## config.mk

```make
export PLATFORM = asap7
export DESIGN_NAME = divider_req_sequencer
export DESIGN_NICKNAME = d
export VERILOG_FILES = /design/src/rtl/divider_pkg.sv /design/src/rtl/divider_req_fifo.sv /design/src/rtl/divider_req_sequencer.sv
export SDC_FILE = /design/constraint.sdc
export NUM_CORES = 1
export LEC_CHECK = 0
export ABC_CLOCK_PERIOD_IN_PS = 520
export BUFFER_PORTS_ARGS = -buffer_cell BUFx2_ASAP7_75t_R
export CAP_MARGIN = 30
export CELL_PAD_IN_SITES_DETAIL_PLACEMENT = 0
export CELL_PAD_IN_SITES_GLOBAL_PLACEMENT = 2
export CORE_MARGIN = 1
export CORE_UTILIZATION = 35
export CORNER = TC
export DETAILED_ROUTE_END_ITERATION = 8
export PLACE_DENSITY = 0.73
export SLEW_MARGIN = 20
export SYNTH_ARGS = -nofsm -noshare
export SYNTH_HDL_FRONTEND = slang
export SYNTH_SLANG_ARGS = --single-unit
```

## constraint.sdc

```tcl
# times in ps, capacitances in fF
create_clock -name CLK -period 520 [get_ports CLK]
set_input_delay 26 -clock CLK [delete_from_list [all_inputs] [get_ports CLK]]
set_output_delay 26 -clock CLK [all_outputs]
set_load 1 [all_outputs]
```

## src/rtl/divider_pkg.sv

```systemverilog
// Shared types for the divider request sequencer.
// Holds the sequencer state enum and level-width helper.
package divider_pkg;

  typedef enum logic [2:0] {
    S_IDLE,
    S_ISSUE,
    S_ARM,
    S_WAIT,
    S_RESP
  } seq_state_t;

  function automatic int lvl_bits(input int depth);
    return $clog2(depth) + 1;
  endfunction

endpackage

```

## src/rtl/divider_req_fifo.sv

```systemverilog
// Request buffer for the divider sequencer.
// Power-of-two depth, pointers wrap naturally.
module divider_req_fifo
  import divider_pkg::*;
#(
  parameter int WIDTH = 16,
  parameter int DEPTH = 4
) (
  input  logic                        clk,
  input  logic                        srst,
  input  logic                        ce,
  input  logic                        push,
  input  logic                        pop,
  input  logic [WIDTH-1:0]            wdata,
  output logic [WIDTH-1:0]            rdata,
  output logic [lvl_bits(DEPTH)-1:0]  level,
  output logic                        full,
  output logic                        empty
);

  localparam int AW = $clog2(DEPTH);
  localparam int LW = lvl_bits(DEPTH);

  logic [WIDTH-1:0] mem [DEPTH];
  logic [AW-1:0]    wptr;
  logic [AW-1:0]    rptr;
  logic [LW-1:0]    cnt;
  logic             do_push;
  logic             do_pop;

  assign full    = (cnt == LW'(DEPTH));
  assign empty   = (cnt == '0);
  assign do_push = push & ~full;
  assign do_pop  = pop & ~empty;
  assign rdata   = mem[rptr];
  assign level   = cnt;

  always_ff @(posedge clk) begin
    if (srst) begin
      wptr <= '0;
      rptr <= '0;
      cnt  <= '0;
    end else if (ce) begin
      if (do_push) wptr <= wptr + 1'b1;
      if (do_pop)  rptr <= rptr + 1'b1;
      cnt <= cnt + LW'(do_push) - LW'(do_pop);
    end
  end

  always_ff @(posedge clk) begin
    if (!srst && ce && do_push)
      mem[wptr] <= wdata;
  end

endmodule

```

## src/rtl/divider_req_sequencer.sv

```systemverilog
// Buffers operand requests and sequences them through a divider.
// Option: DIVIDER_REQ_SEQUENCER_ZERO_BYPASS_EN answers den=0 locally.
module divider_req_sequencer
  import divider_pkg::*;
#(
  parameter int DIV_NUM_BITS = 8,
  parameter int DIV_DEN_BITS = 8,
  parameter int FIFO_DEPTH   = 4
) (
  input  logic                    CLK,
  input  logic                    SRST,
  input  logic                    CE,
  input  logic                    REQ_VALID,
  output logic                    REQ_READY,
  input  logic [DIV_NUM_BITS-1:0] REQ_NUM,
  input  logic [DIV_DEN_BITS-1:0] REQ_DEN,
  output logic                    DIV_START,
  output logic [DIV_NUM_BITS-1:0] DIV_NUM,
  output logic [DIV_DEN_BITS-1:0] DIV_DEN,
  input  logic [DIV_NUM_BITS-1:0] DIV_QUOT,
  input  logic [DIV_DEN_BITS-1:0] DIV_REM,
  input  logic                    DIV_ERROR,
  input  logic                    DIV_DONE,
  output logic                    RSP_VALID,
  input  logic                    RSP_READY,
  output logic [DIV_NUM_BITS-1:0] RSP_QUOT,
  output logic [DIV_DEN_BITS-1:0] RSP_REM,
  output logic                    RSP_ERROR,
  output logic [lvl_bits(FIFO_DEPTH)-1:0] FIFO_LEVEL
);

  localparam int EW = DIV_NUM_BITS + DIV_DEN_BITS;

  seq_state_t state;
  seq_state_t state_nx;

  logic [EW-1:0]           head;
  logic [DIV_NUM_BITS-1:0] head_num;
  logic [DIV_DEN_BITS-1:0] head_den;
  logic                    full;
  logic                    empty;
  logic                    push;
  logic                    pop;
  logic                    byp_hit;
  logic                    load_rsp;
  logic                    load_byp;

  logic [DIV_NUM_BITS-1:0] op_num;
  logic [DIV_DEN_BITS-1:0] op_den;
  logic [DIV_NUM_BITS-1:0] rsp_quot;
  logic [DIV_DEN_BITS-1:0] rsp_rem;
  logic                    rsp_err;

  assign REQ_READY = CE & ~SRST & ~full;
  assign push      = REQ_VALID & REQ_READY;
  assign head_num  = head[EW-1 -: DIV_NUM_BITS];
  assign head_den  = head[DIV_DEN_BITS-1:0];

`ifdef DIVIDER_REQ_SEQUENCER_ZERO_BYPASS_EN
  assign byp_hit = (head_den == '0);
`else
  assign byp_hit = 1'b0;
`endif

  divider_req_fifo #(
    .WIDTH (EW),
    .DEPTH (FIFO_DEPTH)
  ) u_fifo (
    .clk   (CLK),
    .srst  (SRST),
    .ce    (CE),
    .push  (push),
    .pop   (pop),
    .wdata ({REQ_NUM, REQ_DEN}),
    .rdata (head),
    .level (FIFO_LEVEL),
    .full  (full),
    .empty (empty)
  );

  always_comb begin
    state_nx = state;
    pop      = 1'b0;
    load_rsp = 1'b0;
    load_byp = 1'b0;
    unique case (state)
      S_IDLE: begin
        if (!empty) begin
          pop = 1'b1;
          if (byp_hit) begin
            load_byp = 1'b1;
            state_nx = S_RESP;
          end else begin
            state_nx = S_ISSUE;
          end
        end
      end
      S_ISSUE: state_nx = S_ARM;
      // DONE may still be high from the previous job here
      S_ARM:   state_nx = S_WAIT;
      S_WAIT: begin
        if (DIV_DONE) begin
          load_rsp = 1'b1;
          state_nx = S_RESP;
        end
      end
      S_RESP: begin
        if (RSP_READY) state_nx = S_IDLE;
      end
      default: state_nx = S_IDLE;
    endcase
  end

  always_ff @(posedge CLK) begin
    if (SRST) begin
      state    <= S_IDLE;
      op_num   <= '0;
      op_den   <= '0;
      rsp_quot <= '0;
      rsp_rem  <= '0;
      rsp_err  <= 1'b0;
    end else if (CE) begin
      state <= state_nx;
      if (pop) begin
        op_num <= head_num;
        op_den <= head_den;
      end
      if (load_rsp) begin
        rsp_quot <= DIV_QUOT;
        rsp_rem  <= DIV_REM;
        rsp_err  <= DIV_ERROR;
      end
      if (load_byp) begin
        rsp_quot <= '1;
        rsp_rem  <= DIV_DEN_BITS'(head_num);
        rsp_err  <= 1'b1;
      end
    end
  end

  assign DIV_START = CE & ~SRST & (state == S_ISSUE);
  assign RSP_VALID = CE & ~SRST & (state == S_RESP);
  assign DIV_NUM   = op_num;
  assign DIV_DEN   = op_den;
  assign RSP_QUOT  = rsp_quot;
  assign RSP_REM   = rsp_rem;
  assign RSP_ERROR = rsp_err;

endmodule

```

## asap7_excerpts/config.mk

```make
# Excerpt of asap7/config.mk
# The design's config.mk overrides what is set with ?=.
export DONT_USE_CELLS          = *x1p*_ASAP7* *xp*_ASAP7*
export DONT_USE_CELLS          += SDF* ICG*
export PLACE_DENSITY ?= 0.60
export MIN_ROUTING_LAYER       ?= M2
export MIN_CLK_ROUTING_LAYER   ?= M4
export MAX_ROUTING_LAYER       ?= M7
```

## asap7_excerpts/tech.lef

```lef
# Excerpt of asap7/lef/asap7_tech_1x_201209.lef
LAYER M1
  TYPE ROUTING ;
  DIRECTION VERTICAL ;
  PITCH 0.036 ;
  WIDTH 0.018 ;
END M1
LAYER M2
  TYPE ROUTING ;
  DIRECTION HORIZONTAL ;
  WIDTH 0.018 ;
  PITCH 0.045 0.036 ;
END M2
LAYER M3
  TYPE ROUTING ;
  DIRECTION VERTICAL ;
  PITCH 0.036 ;
  WIDTH 0.018 ;
END M3
LAYER M4
  TYPE ROUTING ;
  DIRECTION HORIZONTAL ;
  PITCH 0.048 ;
  WIDTH 0.024 ;
END M4
LAYER M5
  TYPE ROUTING ;
  DIRECTION VERTICAL ;
  PITCH 0.048 ;
  WIDTH 0.024 ;
END M5
LAYER M6
  TYPE ROUTING ;
  DIRECTION HORIZONTAL ;
  PITCH 0.064 ;
  WIDTH 0.032 ;
END M6
LAYER M7
  TYPE ROUTING ;
  DIRECTION VERTICAL ;
  PITCH 0.064 ;
  WIDTH 0.032 ;
  TYPE ROUTING ;
  DIRECTION VERTICAL ;
END M7
# Excerpt of asap7/lef/asap7sc7p5t_28_R_1x_220121a.lef
SITE asap7sc7p5t
  CLASS CORE ;
  SIZE 0.054 BY 0.270 ;
END asap7sc7p5t
```

## asap7_excerpts/setRC.tcl

```tcl
# Excerpt of asap7/setRC.tcl
# kohm/um and fF/um, for estimates until the routed wires are extracted.
set_layer_rc -layer M2 -resistance 4.62311E-02 -capacitance 1.84542E-01
set_layer_rc -layer M3 -resistance 3.63251E-02 -capacitance 1.53955E-01
set_layer_rc -layer M4 -resistance 2.03083E-02 -capacitance 1.89434E-01
set_layer_rc -layer M5 -resistance 1.93005E-02 -capacitance 1.71593E-01
set_layer_rc -layer M6 -resistance 1.18619E-02 -capacitance 1.76146E-01
set_layer_rc -layer M7 -resistance 1.25311E-02 -capacitance 1.47030E-01
set_wire_rc -signal -resistance 3.23151E-02 -capacitance 1.73323E-01
set_wire_rc -clock -resistance 5.13971E-02 -capacitance 1.44549E-01
```

## asap7_excerpts/cells.lib

```liberty
/* Excerpt of the cell library that the flow read, with its values unchanged. Cells: for some kinds
   of gate, the type with the most total area after synthesis (run 1). It also covers part of the
   worst setup path after synthesis (run 1). Some of that path's arcs have their delay table, in
   full. Further tables are examples, with their first few index points only. Units and nominal
   conditions, the same in each file, are given once. Everything else is left out. */
/* asap7/lib/NLDM/asap7sc7p5t_OA_RVT_TT_nldm_211120.lib.gz */
library (asap7sc7p5t_OA_RVT_TT_nldm_211120) {
  delay_model : table_lookup;
  capacitive_load_unit (1,ff);
  leakage_power_unit : "1pW";
  time_unit : "1ps";
  voltage_unit : "1V";
  input_threshold_pct_fall : 50;
  input_threshold_pct_rise : 50;
  nom_temperature : 25;
  nom_voltage : 0.7;
  output_threshold_pct_fall : 50;
  output_threshold_pct_rise : 50;
  slew_lower_threshold_pct_fall : 10;
  slew_lower_threshold_pct_rise : 10;
  slew_upper_threshold_pct_fall : 90;
  slew_upper_threshold_pct_rise : 90;
  operating_conditions (PVT_0P7V_25C) {
    process : 1;
    temperature : 25;
    voltage : 0.7;
  }
  lu_table_template (delay_template_7x7_x1) {
    variable_1 : input_net_transition;
    variable_2 : total_output_net_capacitance;
  }
  cell (OA211x2_ASAP7_75t_R) {
    area : 0.11664;
    leakage_power () {
      value : 158.446;
    }
    pin (Y) {
      direction : output;
      function : "(A1 * B * C) + (A2 * B * C)";
      max_capacitance : 92.16;
    }
    pin (A1) {
      direction : input;
      capacitance : 0.488092;
    }
    pin (A2) {
      direction : input;
      capacitance : 0.516908;
    }
    pin (B) {
      direction : input;
      capacitance : 0.393812;
    }
    pin (C) {
      direction : input;
      capacitance : 0.404454;
    }
  }
  cell (OA21x2_ASAP7_75t_R) {
    area : 0.10206;
    pin (Y) {
      direction : output;
      function : "(A1 * B) + (A2 * B)";
      max_capacitance : 92.16;
      timing () {
        related_pin : "A2";
        timing_sense : positive_unate;
        timing_type : combinational;
        cell_rise (delay_template_7x7_x1) {
          index_1 ("5, 10, 20, 40, 80, 160, 320");
          index_2 ("1.44, 2.88, 5.76, 11.52, 23.04, 46.08, 92.16");
          values ( \
            "20.4887, 24.1613, 30.5242, 42.2934, 65.2524, 110.895, 202.052", \
            "21.9589, 25.6327, 31.9927, 43.7654, 66.7226, 112.372, 203.535", \
            "25.0815, 28.7889, 35.1427, 46.9353, 69.8954, 115.543, 206.698", \
            "30.4579, 34.2161, 40.6171, 52.3912, 75.3931, 120.895, 212.078", \
            "37.5219, 41.3087, 47.7612, 59.6693, 82.7728, 128.479, 219.645", \
            "46.9983, 50.9958, 57.5729, 69.4294, 92.5003, 138.457, 229.699", \
            "59.203, 63.6629, 70.8794, 82.654, 105.725, 151.373, 243.092" \
          );
        }
      }
    }
    pin (A1) {
      direction : input;
      capacitance : 0.554684;
    }
    pin (A2) {
      direction : input;
      capacitance : 0.584891;
    }
    pin (B) {
      direction : input;
      capacitance : 0.572654;
    }
  }
}
/* asap7/lib/NLDM/asap7sc7p5t_SEQ_RVT_TT_nldm_220123.lib */
library (asap7sc7p5t_SEQ_RVT_TT_nldm_220123) {
  power_lut_template (passive_power_template_7x1) {
    variable_1 : input_transition_time;
  }
  cell (DFFHQNx1_ASAP7_75t_R) {
    area : 0.2916;
    leakage_power () {
      value : 229.737;
    }
    pin (QN) {
      direction : output;
      function : "IQN";
      max_capacitance : 46.08;
    }
    pin (CLK) {
      direction : input;
      capacitance : 0.474736;
      internal_power () {
        when : "(!D * !QN)";
        fall_power (passive_power_template_7x1) {
          index_1 ("5, 10");
          values ( \
            "0.573837, 0.570405" \
          );
        }
      }
    }
    pin (D) {
      direction : input;
      capacitance : 0.558822;
    }
    ff (IQN,IQNN) {
      clocked_on : "CLK";
      next_state : "!D";
    }
  }
}
/* asap7/lib/NLDM/asap7sc7p5t_SIMPLE_RVT_TT_nldm_211120.lib.gz */
library (asap7sc7p5t_SIMPLE_RVT_TT_nldm_211120) {
  lu_table_template (delay_template_7x7_x1) {
    variable_1 : input_net_transition;
    variable_2 : total_output_net_capacitance;
  }
  cell (AND3x1_ASAP7_75t_R) {
    area : 0.08748;
    pin (Y) {
      direction : output;
      function : "(A * B * C)";
      max_capacitance : 46.08;
      timing () {
        related_pin : "C";
        timing_sense : positive_unate;
        timing_type : combinational;
        cell_rise (delay_template_7x7_x1) {
          index_1 ("5, 10, 20, 40, 80, 160, 320");
          index_2 ("0.72, 1.44, 2.88, 5.76, 11.52, 23.04, 46.08");
          values ( \
            "23.3016, 27.0503, 33.5195, 45.324, 68.1895, 113.614, 204.341", \
            "24.2844, 28.0267, 34.4878, 46.3021, 69.1707, 114.61, 205.326", \
            "26.0358, 29.7683, 36.2138, 48.0218, 70.8849, 116.319, 207.043", \
            "28.9377, 32.7618, 39.3041, 51.1692, 74.0579, 119.489, 210.214", \
            "33.3822, 37.2865, 43.9505, 56.0574, 79.0223, 124.483, 215.224", \
            "39.6781, 43.7865, 50.6245, 62.7533, 85.8418, 131.498, 222.377", \
            "48.1156, 52.6303, 59.9047, 72.4038, 95.6326, 141.312, 232.267" \
          );
        }
      }
    }
    pin (A) {
      direction : input;
      capacitance : 0.589755;
    }
    pin (B) {
      direction : input;
      capacitance : 0.553015;
    }
    pin (C) {
      direction : input;
      capacitance : 0.55229;
    }
  }
  cell (NAND2x1_ASAP7_75t_R) {
    area : 0.08748;
    leakage_power () {
      value : 91.2355;
    }
    pin (Y) {
      direction : output;
      function : "(!A) + (!B)";
      max_capacitance : 46.08;
    }
    pin (A) {
      direction : input;
      capacitance : 0.990183;
    }
    pin (B) {
      direction : input;
      capacitance : 0.990331;
    }
  }
}
```

# Yosys cells after proc, flatten, opt, wreduce, memory -nomap -nowiden
# Memory sizes are Yosys's and may differ from the RTL's. A register that Yosys moved wholly into a read port is not among the register bits.
# Cells that the tools add are included.
# W data, S select, Z words.
[word_totals]
reg_bits = 27
mem_bits_rw = 64
in_bits = 39
out_inout_bits = 39
word_cells = 50
n_memories = 1
[op_classes]
n_addsub = 4
eq_ne = 8
muxes = 10
n_bitwise = 10
n_reduce_logical = 10
[mem_list]
columns = ["name", "words", "word_bits", "rd", "rd_ports_with_merged_regs", "write_ports", "line_no", "text"]
rows = [
  ["u_fifo.mem", 4, 16, 1, 1, 1, "divider_req_fifo.sv:24", "logic [WIDTH-1:0] mem [DEPTH];"],
]
[ops]
columns = ["cell", "count"]
rows = [
  ["$pmux W3 S5", 1],
  ["$mux W3", 3],
  ["$reduce_and A2 Y1", 4],
  ["$and A1 B1 Y1", 7],
  ["$eq A3 B2 Y1 const B", 2],
  ["$eq A3 B3 Y1 const B", 2],
  ["$logic_not A3 Y1", 2],
  ["$mux W1", 6],
  ["$ne A2 B2 Y1 const B", 3],
  ["$add A2 B1 Y2 const B", 2],
  ["$reduce_and A4 Y1", 1],
  ["$add A3 B1 Y3", 1],
  ["$eq A3 B1 Y1 const B", 1],
  ["$not A1 Y1", 3],
  ["$sub A3 B1 Y3", 1],
  ["$logic_and A1 B1 Y1", 2],
  ["$logic_not A1 Y1", 1],
]

# Longest topological paths before layout
# Gate-level depths: netlist (run 1).
[logic_depth]
depth_word = 8
ltp_mapped = 10
depth_no_buf = 8

# Cells and area by module
# A second synthesis (run 1) with hierarchy kept.
[hier_totals]
cells_unflattened = 629
area_unflattened_um2 = 77.376
[by_module_without_submodules]
columns = ["module", "instances", "cells_each", "area_per_inst_um2", "seq_area_each_um2"]
rows = [
  ["divider_req_fifo", 1, 427, 51.424, 21.287],
  ["divider_req_sequencer", 1, 202, 25.952, 10.498],
]

# Worst setup path after synthesis (run 1)
# No wires, ideal clock.
[synth_timing]
kind = "register to register"
startpoint = "reg u_fifo.cnt[1], in the netlist u_fifo.level[1]"
endpoint = "reg u_fifo.cnt[2], in the netlist u_fifo.level[2]"
setup_time_ps = 18.0
arrival_ps = 301.7
t_required_ps = 502.0
setup_slack_ps = 200.3
path_stages_with_launch = 10
path_buffers = 1
period_less_slack_ps = 319.7
path_cell_list = "DFFHQNx1 AND2x2 AO211x2 INVx2 BUFx3 AND3x1 FAx1 XNOR2x2 AND3x1 OA21x2"
[synth_via]
elab_chain_cells = 7
word_cells_on_any_way = 12
classes_between = "add/sub: 2; eq/ne: 1; mux: 2; bitwise: 6; reduce/logical: 1"
[synth_rtl]
columns = ["item", "line_no", "text"]
rows = [
  ["start: declaration", "divider_req_fifo.sv:27", "logic [LW-1:0] cnt;"],
  ["start signal: assignment", "divider_req_fifo.sv:46", "cnt <= cnt + LW'(do_push) - LW'(do_pop);"],
  ["$eq A3 B3 Y1", "divider_req_fifo.sv:31", "assign full = (cnt == LW'(DEPTH));"],
  ["$not A1 Y1", "divider_req_sequencer.sv:54", "assign REQ_READY = CE & ~SRST & ~full;"],
  ["$and A1 B1 Y1", "divider_req_sequencer.sv:54", ""],
  ["via REQ_READY", "divider_req_sequencer.sv:14", "output logic REQ_READY,"],
  ["$and A1 B1 Y1", "divider_req_sequencer.sv:55", "assign push = REQ_VALID & REQ_READY;"],
  ["$and A1 B1 Y1", "divider_req_fifo.sv:33", "assign do_push = push & ~full;"],
  ["$add A3 B1 Y3", "divider_req_fifo.sv:46", ""],
  ["$sub A3 B1 Y3", "divider_req_fifo.sv:46", ""],
]
# The timed path passes the listed nets, and every way through them passes these cells.
# A chain may end at the register's enable or synchronous reset.

# Final worst setup path (run 1)
[layout_timing]
startpoint = "reg u_fifo.cnt[1], in the netlist u_fifo.level[1]"
endpoint = "out REQ_READY"
[layout_via]
elab_chain_cells = 3
[layout_rtl]
columns = ["item", "line_no"]
rows = [
  ["$eq A3 B3 Y1", "divider_req_fifo.sv:31"],
  ["$not A1 Y1", "divider_req_sequencer.sv:54"],
  ["$and A1 B1 Y1", "divider_req_sequencer.sv:54"],
  ["end: declaration", "divider_req_sequencer.sv:14"],
]
# Every way passes these cells.

# The excerpt's cells in the synthesized netlist (run 1)
[synth_cells_by_type]
columns = ["cell", "count", "area_um2"]
rows = [
  ["DFFHQNx1", 107, 31.201],
  ["NAND2x1", 69, 6.036],
  ["OA211x2", 50, 5.832],
  ["AND3x1", 24, 2.100],
  ["OA21x2", 18, 1.837],
  ["other types (25)", 335, 27.221],
  ["all cells", 603, 74.227],
]

# Worst setup path after synthesis (run 1), arc by arc
# No wires, ideal clock.
[synth_path_start]
kind = "register to register"
launch_clock_arrival_ps = 0.0
[synth_path_arcs]
columns = ["cell", "arc", "edge_in_out", "in_slew_ps", "fanout", "load_fF", "cell_delay_ps"]
rows = [
  ["DFFHQNx1", "CLK to QN", "rise to fall", 0.0, 5, 4.49, 64.1],
  ["AND2x2", "B to Y", "fall to fall", 45.1, 1, 0.85, 30.7],
  ["AO211x2", "A2 to Y", "fall to fall", 9.3, 4, 3.53, 29.8],
  ["INVx2", "A to Y", "fall to rise", 17.7, 9, 4.85, 18.0],
  ["BUFx3", "A to Y", "rise to rise", 24.5, 10, 6.22, 28.8],
  ["AND3x1", "B to Y", "rise to rise", 22.5, 1, 1.49, 30.8],
  ["FAx1", "CI to CON", "rise to fall", 19.6, 1, 0.84, 19.5],
  ["XNOR2x2", "B to Y", "fall to rise", 29.9, 2, 1.52, 35.3],
  ["AND3x1", "C to Y", "rise to rise", 13.6, 1, 0.58, 24.2],
  ["OA21x2", "A2 to Y", "rise to rise", 12.4, 1, 0.56, 20.5],
]
[synth_capture]
arrival_ps = 301.7
t_required_ps = 502.0
setup_slack_ps = 200.3

==> results.ini, run 1 <==
[setup_path]
critPathTopFamily = buffers and inverters
worst-path-buf-inv = 3
r2r_slack_ps = 136
worstReg2RegStart = u_fifo.level[1]
slowest_delay_ps = 78
cp.arrival_ps = 400
r2r-end = u_fifo.level[2]
worst_path_max_delay_cell = DFFHQNx1
crit_fanout = 30
setup.worst_path.start_class = register
crit_path_end_kind = output pin
r2r_cells = 8
required_ps = 494
path_cells = AND2x2, AO211x2, INVx2, BUFx3, BUFx2
critical_path_class = register to output pin

[timing]
setup_tns_ps = 0
slew_viol_final = 0
period_share_pct = 81.9
max_clock_freq_ghz = 2.35
worstMarginPinSlew_ps = 157
rsz0062_at_grt = no
period_minus_slack_ps = 426
final-hold-violation-count = 0
setup_violations = 0
maxSlewHeadroom_pct = 51.0
skew_ps = 5.07

[logic_synthesis]
syn_inst = 603
synth-seq-cells = 107
synth_seq_area_share_pct = 42.0
syn_avg_cell_area_um2 = 0.123
yosysUniqueCellTypes = 30
synth_nets = 643
syn-cell-area_um2 = 74.2
yosysWarnings = 1

[route]
first_pass_iters = 3
wl_um = 1720
drt_iter0_markers = 117
antenna_left = 0
dr_total_vias = 5694
via_per_inst = 7.12
wl_per_cell_um = 2.15
drc = 0

[cts]
cts_root_buf = BUFx4
cts_setup_buffers = 0
cts.clk_slew.worst_paths_ps = 31
cts_resized = 0
cts_buffers = 9
clk-insertion-delay-late_ps = 68
htreeDepth = 3
cts.sinks = 107
clock_path_buffers = 2
cts_tree = built

[min_path]
hold_class = input pin to register
min_to = RSP_REM[1]
min_from = DIV_REM[1]
hold_depth = 3

[cells_and_area]
nets = 729
areaGrowthSynthToFinish_pct = 13.6
drive_above_1_share_pct = 34.6
fin_util_pct = 40.6
antennaDiodeCount = 0
final_common_cell = BUFx2
final_cell_mix = 126 x BUFx2, 107 x INVx1, 106 x DFFHQNx1

[global_route]
first_global_vias = 5312
grt_usage_pct = 7.50
grt_max_degree = 54
grt_overflow_total = 0
grt_pass1_wl_um = 2670

[floorplanning]
die_area_um2 = 274
num_io_pins = 78
die_h_um = 16.6
core_region_area_um2 = 208
fp.dieW_um = 16.6
fp-row-count = 53
start_util_pct = 35.7

[placement]
routabilityCongestion = 0.534
numPortBuffers = 77
dpl.hpwl_um = 1060

[flow_run]
drv_cap = 0

[outcome]
status = complete, no violations

[power_and_ir_drop]
leakage_uw = 0.0741
p_per_area_nw_per_um2 = 9530
ir_worst_vdd_mv = 2.11

-- kinds of logic after synthesis --
group / after synthesis / synth area share, %
AOI/OAI and AO/OA: 127 / 18.1
xor gates and xnor gates: 2 / 0.432
adders and majority gates: 1 / 0.275
buffers and inverters: 168 / 12.8
DFF: 107 / 42.0
and+or+nand+nor: 198 / 26.3
-- metal layers --
layer  vias to the layer above  share of wire (%)  wire, um  global-route usage (%)
M1                        2258                  -         -                       -
M2                        3094                 44       748                    18.1
M3                         281                 47       815                    14.5
M4                          61                5.5        94                    1.36
M5                           0                3.5        61                    2.64
M6                           0                  0         0                       0
M7                           -                  0         0                       0
-- repair_timing --
item	in CTS	in global routing
endpoints found under the setup margin	0	0
hold buffers	31	16
hold endpoints to repair	49	18
-- per-stage QoR --
stage	hold slack, ps	worst slack [ps]	cell area [um2]	instances	power [uW]
floorplan	45.4	200	74.2	603	626
global placement	51.3	143	79.2	737	672
CTS	0.345	98.3	83.1	784	805
global route	0.226	82.7	84.3	800	834
finish	3.89	93.9	84.3	800	803
detailed placement	51.7	137	79.2	737	673
-- final cells by class --
type	instances	area [um2]
clock buffer	13	1.47
clock inverter	3	0.248
timing repair buffer	133	9.83
tap	106	3.09
fill	1081	124
multi-input combinational	328	33.5
inverter	110	4.90
sequential	107	31.2
-- report_power, final --
part / total [uW] / leakage, uW / internal [uW] / switching (uW)
logic: 280 / 0.0481 / 145 / 135
clock network: 136 / 0.00211 / 54.1 / 81.7
registers: 387 / 0.0239 / 339 / 47.8
-- worst min-delay path, stage by stage --
cell and delay [ps]:
BUFx2 15, BUFx2 17, OA211x2 30
-- sequential cells by signal, indices dropped and copies added, names as in the netlist --
signal and count:
DIV_NUM 8, u_fifo.rptr 2, RSP_ERROR 1, DIV_DEN 8, RSP_QUOT 8, u_fifo.wptr 2, state 3, u_fifo.level 3
u_fifo.mem 64, RSP_REM 8
-- how the worst max path moves through the flow --
| stage | startpoint | endpoint | slack (ps) | depth (start not counted) |
|---|---|---|---|---|
| after CTS | u_fifo.level[1] | REQ_READY | 98 | 5 |
| after global placement | u_fifo.level[1] | u_fifo.level[2] | 143 | 8 |
| after detailed placement | u_fifo.level[1] | u_fifo.level[2] | 137 | 8 |
| final | u_fifo.level[1] | REQ_READY | 94 | 5 |
| after floorplan | u_fifo.level[1] | u_fifo.level[2] | 200 | 9 |
| after global routing | u_fifo.level[1] | REQ_READY | 83 | 5 |
-- synth_stat cells, drive strengths merged --
| cell type | count | area share, % |
|---|---|---|
| AND2 | 3 | 0.35 |
| AND3 | 24 | 2.8 |
| AND4 | 5 | 0.71 |
| AND5 | 48 | 7.5 |
| AO21 | 51 | 6.2 |
| AO211 | 1 | 0.31 |
| AO221 | 1 | 0.20 |
| AO31 | 1 | 0.31 |
| AOI21 | 5 | 0.79 |
| BUF | 58 | 6.2 |
| DFFHQN | 107 | 42 |
| FA | 1 | 0.27 |
| INV | 110 | 6.6 |
| NAND2 | 69 | 8.1 |
| NAND3 | 2 | 0.43 |
| NOR2 | 4 | 0.47 |
| OA21 | 18 | 2.5 |
| OA211 | 50 | 7.9 |
| OR3 | 20 | 2.4 |
| OR4 | 6 | 0.84 |
| OR5 | 17 | 2.7 |
| XNOR2 | 1 | 0.22 |
| XOR2 | 1 | 0.22 |
No activity file was read; power rests on OpenSTA's default activity.
==> run 2, diff against run 1 <==
ABC_CLOCK_PERIOD_IN_PS = 410   (was 520)
clock period = 410 ps   (was 520 ps; I/O delays follow)
==> run 2 against run 1 <==
Critical path depth grew 3. Register-to-register slack lost 58 ps. Utilization grew 0.69 points. Combinational power grew 33%. Clock skew grew 0.42 ps. Wire length shrank 0.35%. Sequential power grew 24%. Final area grew 1.7%. Clock-buffer cell count shrank 3. Power grew 28%. Critical endpoint is now u_fifo.level[2]. Worst setup slack lost 16 ps. Sequential share of layout area shrank 0.62 points.
==> results.ini, run 2 (same netlist as run 1, synthesis figures left out) <==
[power_and_ir_drop]
p_sw_uw = 345  ; was 265 uW
switching_share_pct = 33.7  ; was 32.9%
power_frac_clock_pct = 16.7  ; was 16.9%
intPower_uw = 679  ; was 538 uW
leakage_uw = 0.0753  ; was 0.0741 uW
pwr-share-seq_pct = 46.9  ; was 48.2%
ir_worst_vdd_mv = 2.59  ; was 2.11 mV
p_per_area_nw_per_um2 = 11900  ; was 9530 nW/um2
pwr-share-comb_pct = 36.4  ; was 34.9%
p_total_uw = 1020  ; was 803 uW

[cts]
htreeDepth = 3  ; unchanged
cts.sinks = 107  ; unchanged
cts_buffers = 9  ; unchanged
cts_root_buf = BUFx4  ; unchanged
clock_path_buffers = 2  ; unchanged
cts_tree = built  ; unchanged
cts_resized = 0  ; unchanged
clk-insertion-delay-late_ps = 68  ; about the same
cts.clk_slew.worst_paths_ps = 33  ; was 31 ps

[timing]
skew_ps = 5.50  ; was 5.07 ps
period_share_pct = 81.0
final-hold-violation-count = 0  ; unchanged
period_minus_slack_ps = 332
worstMarginPinSlew_ps = 161  ; was 157 ps
maxSlewHeadroom_pct = 49.6  ; was 51.0%
setup_tns_ps = 0  ; unchanged
slew_viol_final = 0  ; unchanged
fin_hold_ws_ps = 8.95  ; was 3.89 ps
setup_violations = 0  ; unchanged
rsz0062_at_grt = no  ; unchanged
max_clock_freq_ghz = 3.01

[route]
wl_um = 1710  ; was 1720 um
first_pass_iters = 4  ; was 3
antenna_left = 0  ; unchanged
wl_per_cell_um = 2.10  ; was 2.15 um
drc = 0  ; unchanged
dr_total_vias = 5702  ; was 5,694
via_per_inst = 7.00  ; was 7.12
drt_iter0_markers = 167  ; was 117

[min_path]
hold_class = input pin to register  ; unchanged

[placement]
numPortBuffers = 77  ; unchanged
routabilityCongestion = 0.544  ; was 0.534
placed_area_um2 = 79.5  ; was 79.2 um2
dpl.hpwl_um = 1050  ; was 1060 um

[cells_and_area]
antennaDiodeCount = 0  ; unchanged
largest_register_ffs = 64  ; unchanged
areaGrowthSynthToFinish_pct = 15.5  ; was 13.6%
regMostFlops = u_fifo.mem  ; unchanged
postLayoutCellArea_um2 = 85.7  ; was 84.3 um2
final_cell_mix = 134 x BUFx2, 107 x INVx1, 106 x DFFHQNx1  ; was 126 x BUFx2, 107 x INVx1, 106 x DFFHQNx1
final_common_cell = BUFx2  ; unchanged
drive_above_1_share_pct = 35.9  ; was 34.6%
nets = 743  ; was 729

[flow_run]
drv_cap = 0  ; unchanged

[setup_path]
crit_top_cell = AND3x1
critical_path_class = register to register  ; was register to output pin
setup.worst_path.start_class = register  ; unchanged
required_ps = 467  ; was 494 ps
slowest_delay_ps = 86  ; was 78 ps
cp.arrival_ps = 390  ; was 400 ps
crit_path_end_kind = register  ; was output pin
path_cells = NAND3x1, OR3x1, NAND2x1, AND3x1, FAx1, XNOR2x2, AND3x1, OA21x2  ; was AND2x2, AO211x2, INVx2, BUFx3, BUFx2
critPathTopFamily = simple AND/OR/NAND/NOR gates  ; was buffers and inverters
worst_path_max_delay_cell = DFFHQNx1  ; unchanged
worst-path-buf-inv = 0  ; was 3
crit_fanout = 9  ; was 30

[outcome]
status = complete, no violations  ; unchanged

[floorplanning]
fp.dieW_um = 16.6  ; unchanged
fp-row-count = 53  ; unchanged
die_area_um2 = 274  ; unchanged
start_util_pct = 35.7  ; unchanged
num_io_pins = 78  ; unchanged
die_h_um = 16.6  ; unchanged
core_region_area_um2 = 208  ; unchanged

[global_route]
grt_overflow_total = 0  ; unchanged
first_global_vias = 5365  ; was 5,312
grt_usage_pct = 7.48  ; was 7.50%
grt_pass1_wl_um = 2660  ; was 2670 um
grt_max_degree = 51  ; was 54

-- run 2: cell count changes in the layout (fill, tap and decap cells not counted) --
cell / delta
BUFx10: -1
BUFx3: +4
INVx3: +1
BUFx2: +8
CKINVDCx5p33: +2
-- run 2: what timing repair did --
| action | 4_1_cts | 5_1_grt |
|---|---|---|
| hold buffers | 56 | 1 |
| setup buffers | 0 | 0 |
| endpoints found under the hold margin | 69 | 3 |
-- run 2: path summary, 6_finish.rpt --
path / start / slack, ps / cells after the start / end
worst min-delay path: REQ_DEN[4] / 9 / 4 / u_fifo.mem[2][4]
worst min register to register: u_fifo.mem[0][2] / 53 / 1 / u_fifo.mem[0][2]
worst max-delay path: state[0] / 78 / 8 / u_fifo.level[2]
worst max register to register: state[0] / 78 / 8 / u_fifo.level[2]
-- run 2: tightest hold or removal path: stages --
cell and delay [ps]:
BUFx2 15, BUFx2 20, AND5x1 24, AO21x1 17
-- run 2: through the flow --
stage	setup slack, ps	std cells	utilization (%)
3_5_place_dp	80.2	741	38.2
4_1_cts	80.8	813	41.2
5_1_grt	71.4	814	41.2
2_1_floorplan	90.3	603	-
3_3_place_gp	85.1	741	38.2
6_report	77.8	814	41.2
-- run 2: cell type report --
| class | instances | area, um2 |
|---|---|---|
| inverters | 110 | 4.90 |
| multi-input cells | 328 | 33.5 |
| well taps | 106 | 3.09 |
| repair buffers | 147 | 10.9 |
| clock buffers | 10 | 1.12 |
| flip-flops and latches | 107 | 31.2 |
| clock inverters | 6 | 0.962 |
| fillers | 1095 | 122 |
-- run 2: power by group through the flow --
stage | clock (uW) | combinational (uW) | sequential (uW)
floorplan | 0 | 305 | 489
global placement | 0 | 361 | 496
detailed placement | 0 | 363 | 496
CTS | 174 | 374 | 481
global route | 183 | 394 | 485
finish | 171 | 372 | 481
-- run 2: metal layers --
metal  wire length (um)  track usage [%]
M2                  696             16.9
M7                    0                0
M6                    0                0
M4                  133             1.94
M5                   74             2.97
M3                  807             14.7
==> run 3, diff against run 2 <==
ABC_AREA = 1   (was unset)
ABC_CLOCK_PERIOD_IN_PS = 350   (was 410)
clock period = 350 ps   (was 410 ps; I/O delays follow)
==> run 3 against run 2 <==
Global-route usage is 0.77 points lower. Hold slack worse by 5.9 ps. Combinational power is 20% lower. Clock-buffer cell count is 2 higher. Fmax is 7.0% higher. Critical path depth stayed put. Worst setup slack worse by 38 ps. Clock skew is 0.30 ps lower. Flip-flop and latch count stayed put. Sequential share of layout area is 0.85 points lower. Final cell count is 2.0% higher.
==> results.ini, run 3 <==
[outcome]
status = complete, no violations  ; unchanged

[global_route]
grt_pass1_wl_um = 2340  ; was 2660 um
grt_overflow_total = 0  ; unchanged
grt_max_degree = 41  ; was 51
grt_usage_pct = 6.71  ; was 7.48%
first_global_vias = 4839  ; was 5,365

[min_path]
min_from = REQ_NUM[1]  ; was REQ_DEN[4]
hold_depth = 5  ; was 4
hold_class = input pin to register  ; unchanged
min_to = u_fifo.mem[1][9]  ; was u_fifo.mem[2][4]

[cts]
cts_hold_buf = 72  ; was 56
cts_buffers = 9  ; unchanged
cts_root_buf = BUFx4  ; unchanged
cts_setup_buffers = 0  ; unchanged
cts.clk_slew.worst_paths_ps = 31  ; was 33 ps
htreeDepth = 3  ; unchanged
cts.sinks = 107  ; unchanged
clock_path_buffers = 2  ; unchanged
cts_resized = 0  ; unchanged
clk-insertion-delay-late_ps = 69  ; was 68 ps
cts_tree = built  ; unchanged

[cells_and_area]
regMostFlops = u_fifo.mem  ; unchanged
final_cell_mix = 153 x BUFx2, 107 x DFFHQNx1, 101 x NAND2x1  ; was 134 x BUFx2, 107 x INVx1, 106 x DFFHQNx1
largest_register_ffs = 64  ; unchanged
areaGrowthSynthToFinish_pct = 19.2  ; was 15.5%
final_common_cell = BUFx2  ; unchanged
fin_util_pct = 42.4  ; was 41.2%
nets = 759  ; was 743
drive_above_1_share_pct = 39.0  ; was 35.9%
fillers = 1078  ; was 1,095
antennaDiodeCount = 0  ; unchanged

[logic_synthesis]
syn_inst = 575  ; was 603
synth_ff_type = DFFHQNx1  ; unchanged
yosysTopAreaCell = DFFHQNx1  ; unchanged
yosysUniqueCellTypes = 26  ; was 30
synth_top_area_share_pct = 42.4  ; was 42.0%
synth-seq-cells = 107  ; unchanged
syn-cell-area_um2 = 73.6  ; was 74.2 um2
ys_top_cells_by_count = 107 x DFFHQNx1, 101 x NAND2x1, 69 x OA21x2  ; was 107 x DFFHQNx1, 107 x INVx1, 69 x NAND2x1
yosysWarnings = 1  ; unchanged
postSynth.asyncResetShare_pct = 0  ; unchanged
syn_avg_cell_area_um2 = 0.128  ; was 0.123 um2
yosysMostFrequentCell = DFFHQNx1
synth_nets = 615  ; was 643
yosys-top-cells-area = DFFHQNx1 42%, NAND2x1 12%, OA21x2 9.6%  ; was DFFHQNx1 42%, NAND2x1 8.1%, OA211x2 7.9%
synth_seq_area_share_pct = 42.4  ; was 42.0%

[power_and_ir_drop]
p_per_area_nw_per_um2 = 11100  ; was 11,900 nW/um2
ir_worst_vdd_mv = 2.50  ; was 2.59 mV
leakage_uw = 0.0797  ; was 0.0753 uW

[route]
wl_m2_um = 638  ; was 696 um
m3_length_um = 650  ; was 807 um
m4_wirelength_um = 92  ; was 133 um
via_per_inst = 6.05  ; was 7.00
antenna_left = 0  ; unchanged
first_pass_iters = 3  ; was 4
drc = 0  ; unchanged
dr_total_vias = 5024  ; was 5,702
drt_iter0_markers = 60  ; was 167
wl_per_cell_um = 1.72  ; was 2.10 um
wl_um = 1430  ; was 1710 um

[setup_path]
crit_top_cell = NAND2x2  ; was AND3x1
crit_path_end_kind = register  ; unchanged
setup.worst_path.start_class = register  ; unchanged
critical_path_class = register to register  ; unchanged
worst_path_max_delay_cell = DFFHQNx1  ; unchanged
critPathTopFamily = simple AND/OR/NAND/NOR gates  ; unchanged
r2r_cells = 8  ; unchanged
crit_fanout = 24  ; was 9
required_ps = 405  ; was 467 ps
r2r-end = u_fifo.mem[2][14]  ; was u_fifo.level[2]
cp.arrival_ps = 366  ; was 390 ps
worstReg2RegStart = u_fifo.level[0]  ; was state[0]
r2r_slack_ps = 40  ; was 78 ps
worst-path-buf-inv = 2  ; was 0
slowest_delay_ps = 89  ; was 86 ps
path_cells = NAND2x2, OAI21x1, NOR2x2, BUFx3, NAND2x2, BUFx6f, NAND2x1, OA21x2  ; was NAND3x1, OR3x1, NAND2x1, AND3x1, FAx1, XNOR2x2, AND3x1, OA21x2

[timing]
rsz0062_at_grt = no  ; unchanged
slew_viol_final = 0  ; unchanged
period_minus_slack_ps = 310  ; was 332 ps
setup_violations = 0  ; unchanged
worstMarginPinSlew_ps = 193  ; was 161 ps
setup_tns_ps = 0  ; unchanged
period_share_pct = 88.7  ; was 81.0%
final-hold-violation-count = 0  ; unchanged
skew_ps = 5.20  ; was 5.50 ps
maxSlewHeadroom_pct = 39.6  ; was 49.6%
max_clock_freq_ghz = 3.22  ; was 3.01 GHz

[placement]
routabilityCongestion = 0.537  ; was 0.544
dpl.hpwl_um = 971  ; was 1050 um
numPortBuffers = 77  ; unchanged

[floorplanning]
num_io_pins = 78  ; unchanged
die_area_um2 = 272  ; was 274 um2
fp.dieW_um = 16.5  ; was 16.6 um
fp-row-count = 53  ; unchanged
die_h_um = 16.5  ; was 16.6 um
core_region_area_um2 = 207  ; was 208 um2
start_util_pct = 35.6  ; was 35.7%

[flow_run]
drv_cap = 0  ; unchanged

run 3: changes by cell type after synthesis, moves of 18 or more:
cell,previous run,this run
OA21x2,18,69
NAND2x1,69,101
INVx1,107,64
BUFx2,46,13
OA211x2,50,0
AO21x1,41,64
AND5x1,48,0
NOR2x1,4,29
OR3x1,20,2
AOI21x1,5,35
run 3: routing by layer:
layer | share of wire (%) | track usage [%]
M7 | 0 | 0
M6 | 0 | 0
M5 | 3.2 | 2.22
M4 | 6.4 | 1.79
M3 | 46 | 12.5
M2 | 45 | 16.3
run 3: cell type report:
class                           count  area [um2]  share of cell area, %
Multi-Input combinational cell    365        35.8                   40.7
Clock inverter                      4       0.365                  0.415
Inverter                           68        3.09                   3.52
Clock buffer                       12        1.44                   1.64
Timing Repair Buffer              168        12.8                   14.6
Sequential cell                   107        31.2                   35.6
Tap cell                          106        3.09                   3.52
run 3: cell families after synthesis:
kind of cell | after synthesis | synth area share [%]
flip-flops | 107 | 42.4
AND/OR/NAND/NOR | 173 | 21.9
AO/OA/AOI/OAI | 190 | 26.2
adder cells (fa/ha/maj) | 1 | 0.277
buffers and inverters | 103 | 9.09
XOR/XNOR | 1 | 0.218
run 3: tightest hold or removal path, stage by stage:
cell and delay [ps]:
BUFx2 15, BUFx2 18, INVx1 8, NOR2x1 9
AO21x2 20
run 3: worst max-delay path by stage:
stage / depth (start not counted) / endpoint / slack [ps] / from
after floorplan: 9 / u_fifo.level[2] / 47 / u_fifo.level[1]
after global placement: 8 / u_fifo.mem[2][7] / 49 / u_fifo.level[0]
after detailed placement: 8 / u_fifo.level[2] / 41 / u_fifo.level[0]
after CTS: 8 / u_fifo.level[2] / 40 / u_fifo.level[0]
after global routing: 8 / u_fifo.mem[2][14] / 27 / u_fifo.level[0]
final: 8 / u_fifo.mem[2][14] / 40 / u_fifo.level[0]
run 3: report_power, final:
| part | internal [uW] | leakage [uW] | switching [uW] |
|---|---|---|---|
| combinational | 159 | 0.0539 | 138 |
| sequential | 441 | 0.0236 | 31.2 |
| clock | 82.0 | 0.00226 | 124 |
| total | 683 | 0.0797 | 294 |
run 3: per-stage QoR:
stage               setup WS (ps)  area (um2)  power (uW)  hold WS, ps  instances
floorplan                    46.7        73.6         728         14.0        575
global placement             49.2        80.4         773         45.8        738
detailed placement           41.3        80.4         774         45.7        738
CTS                          40.1        87.5         984        0.286        826
global route                 26.6        87.8        1010       0.0973        830
finish                       39.7        87.8         977         3.08        830
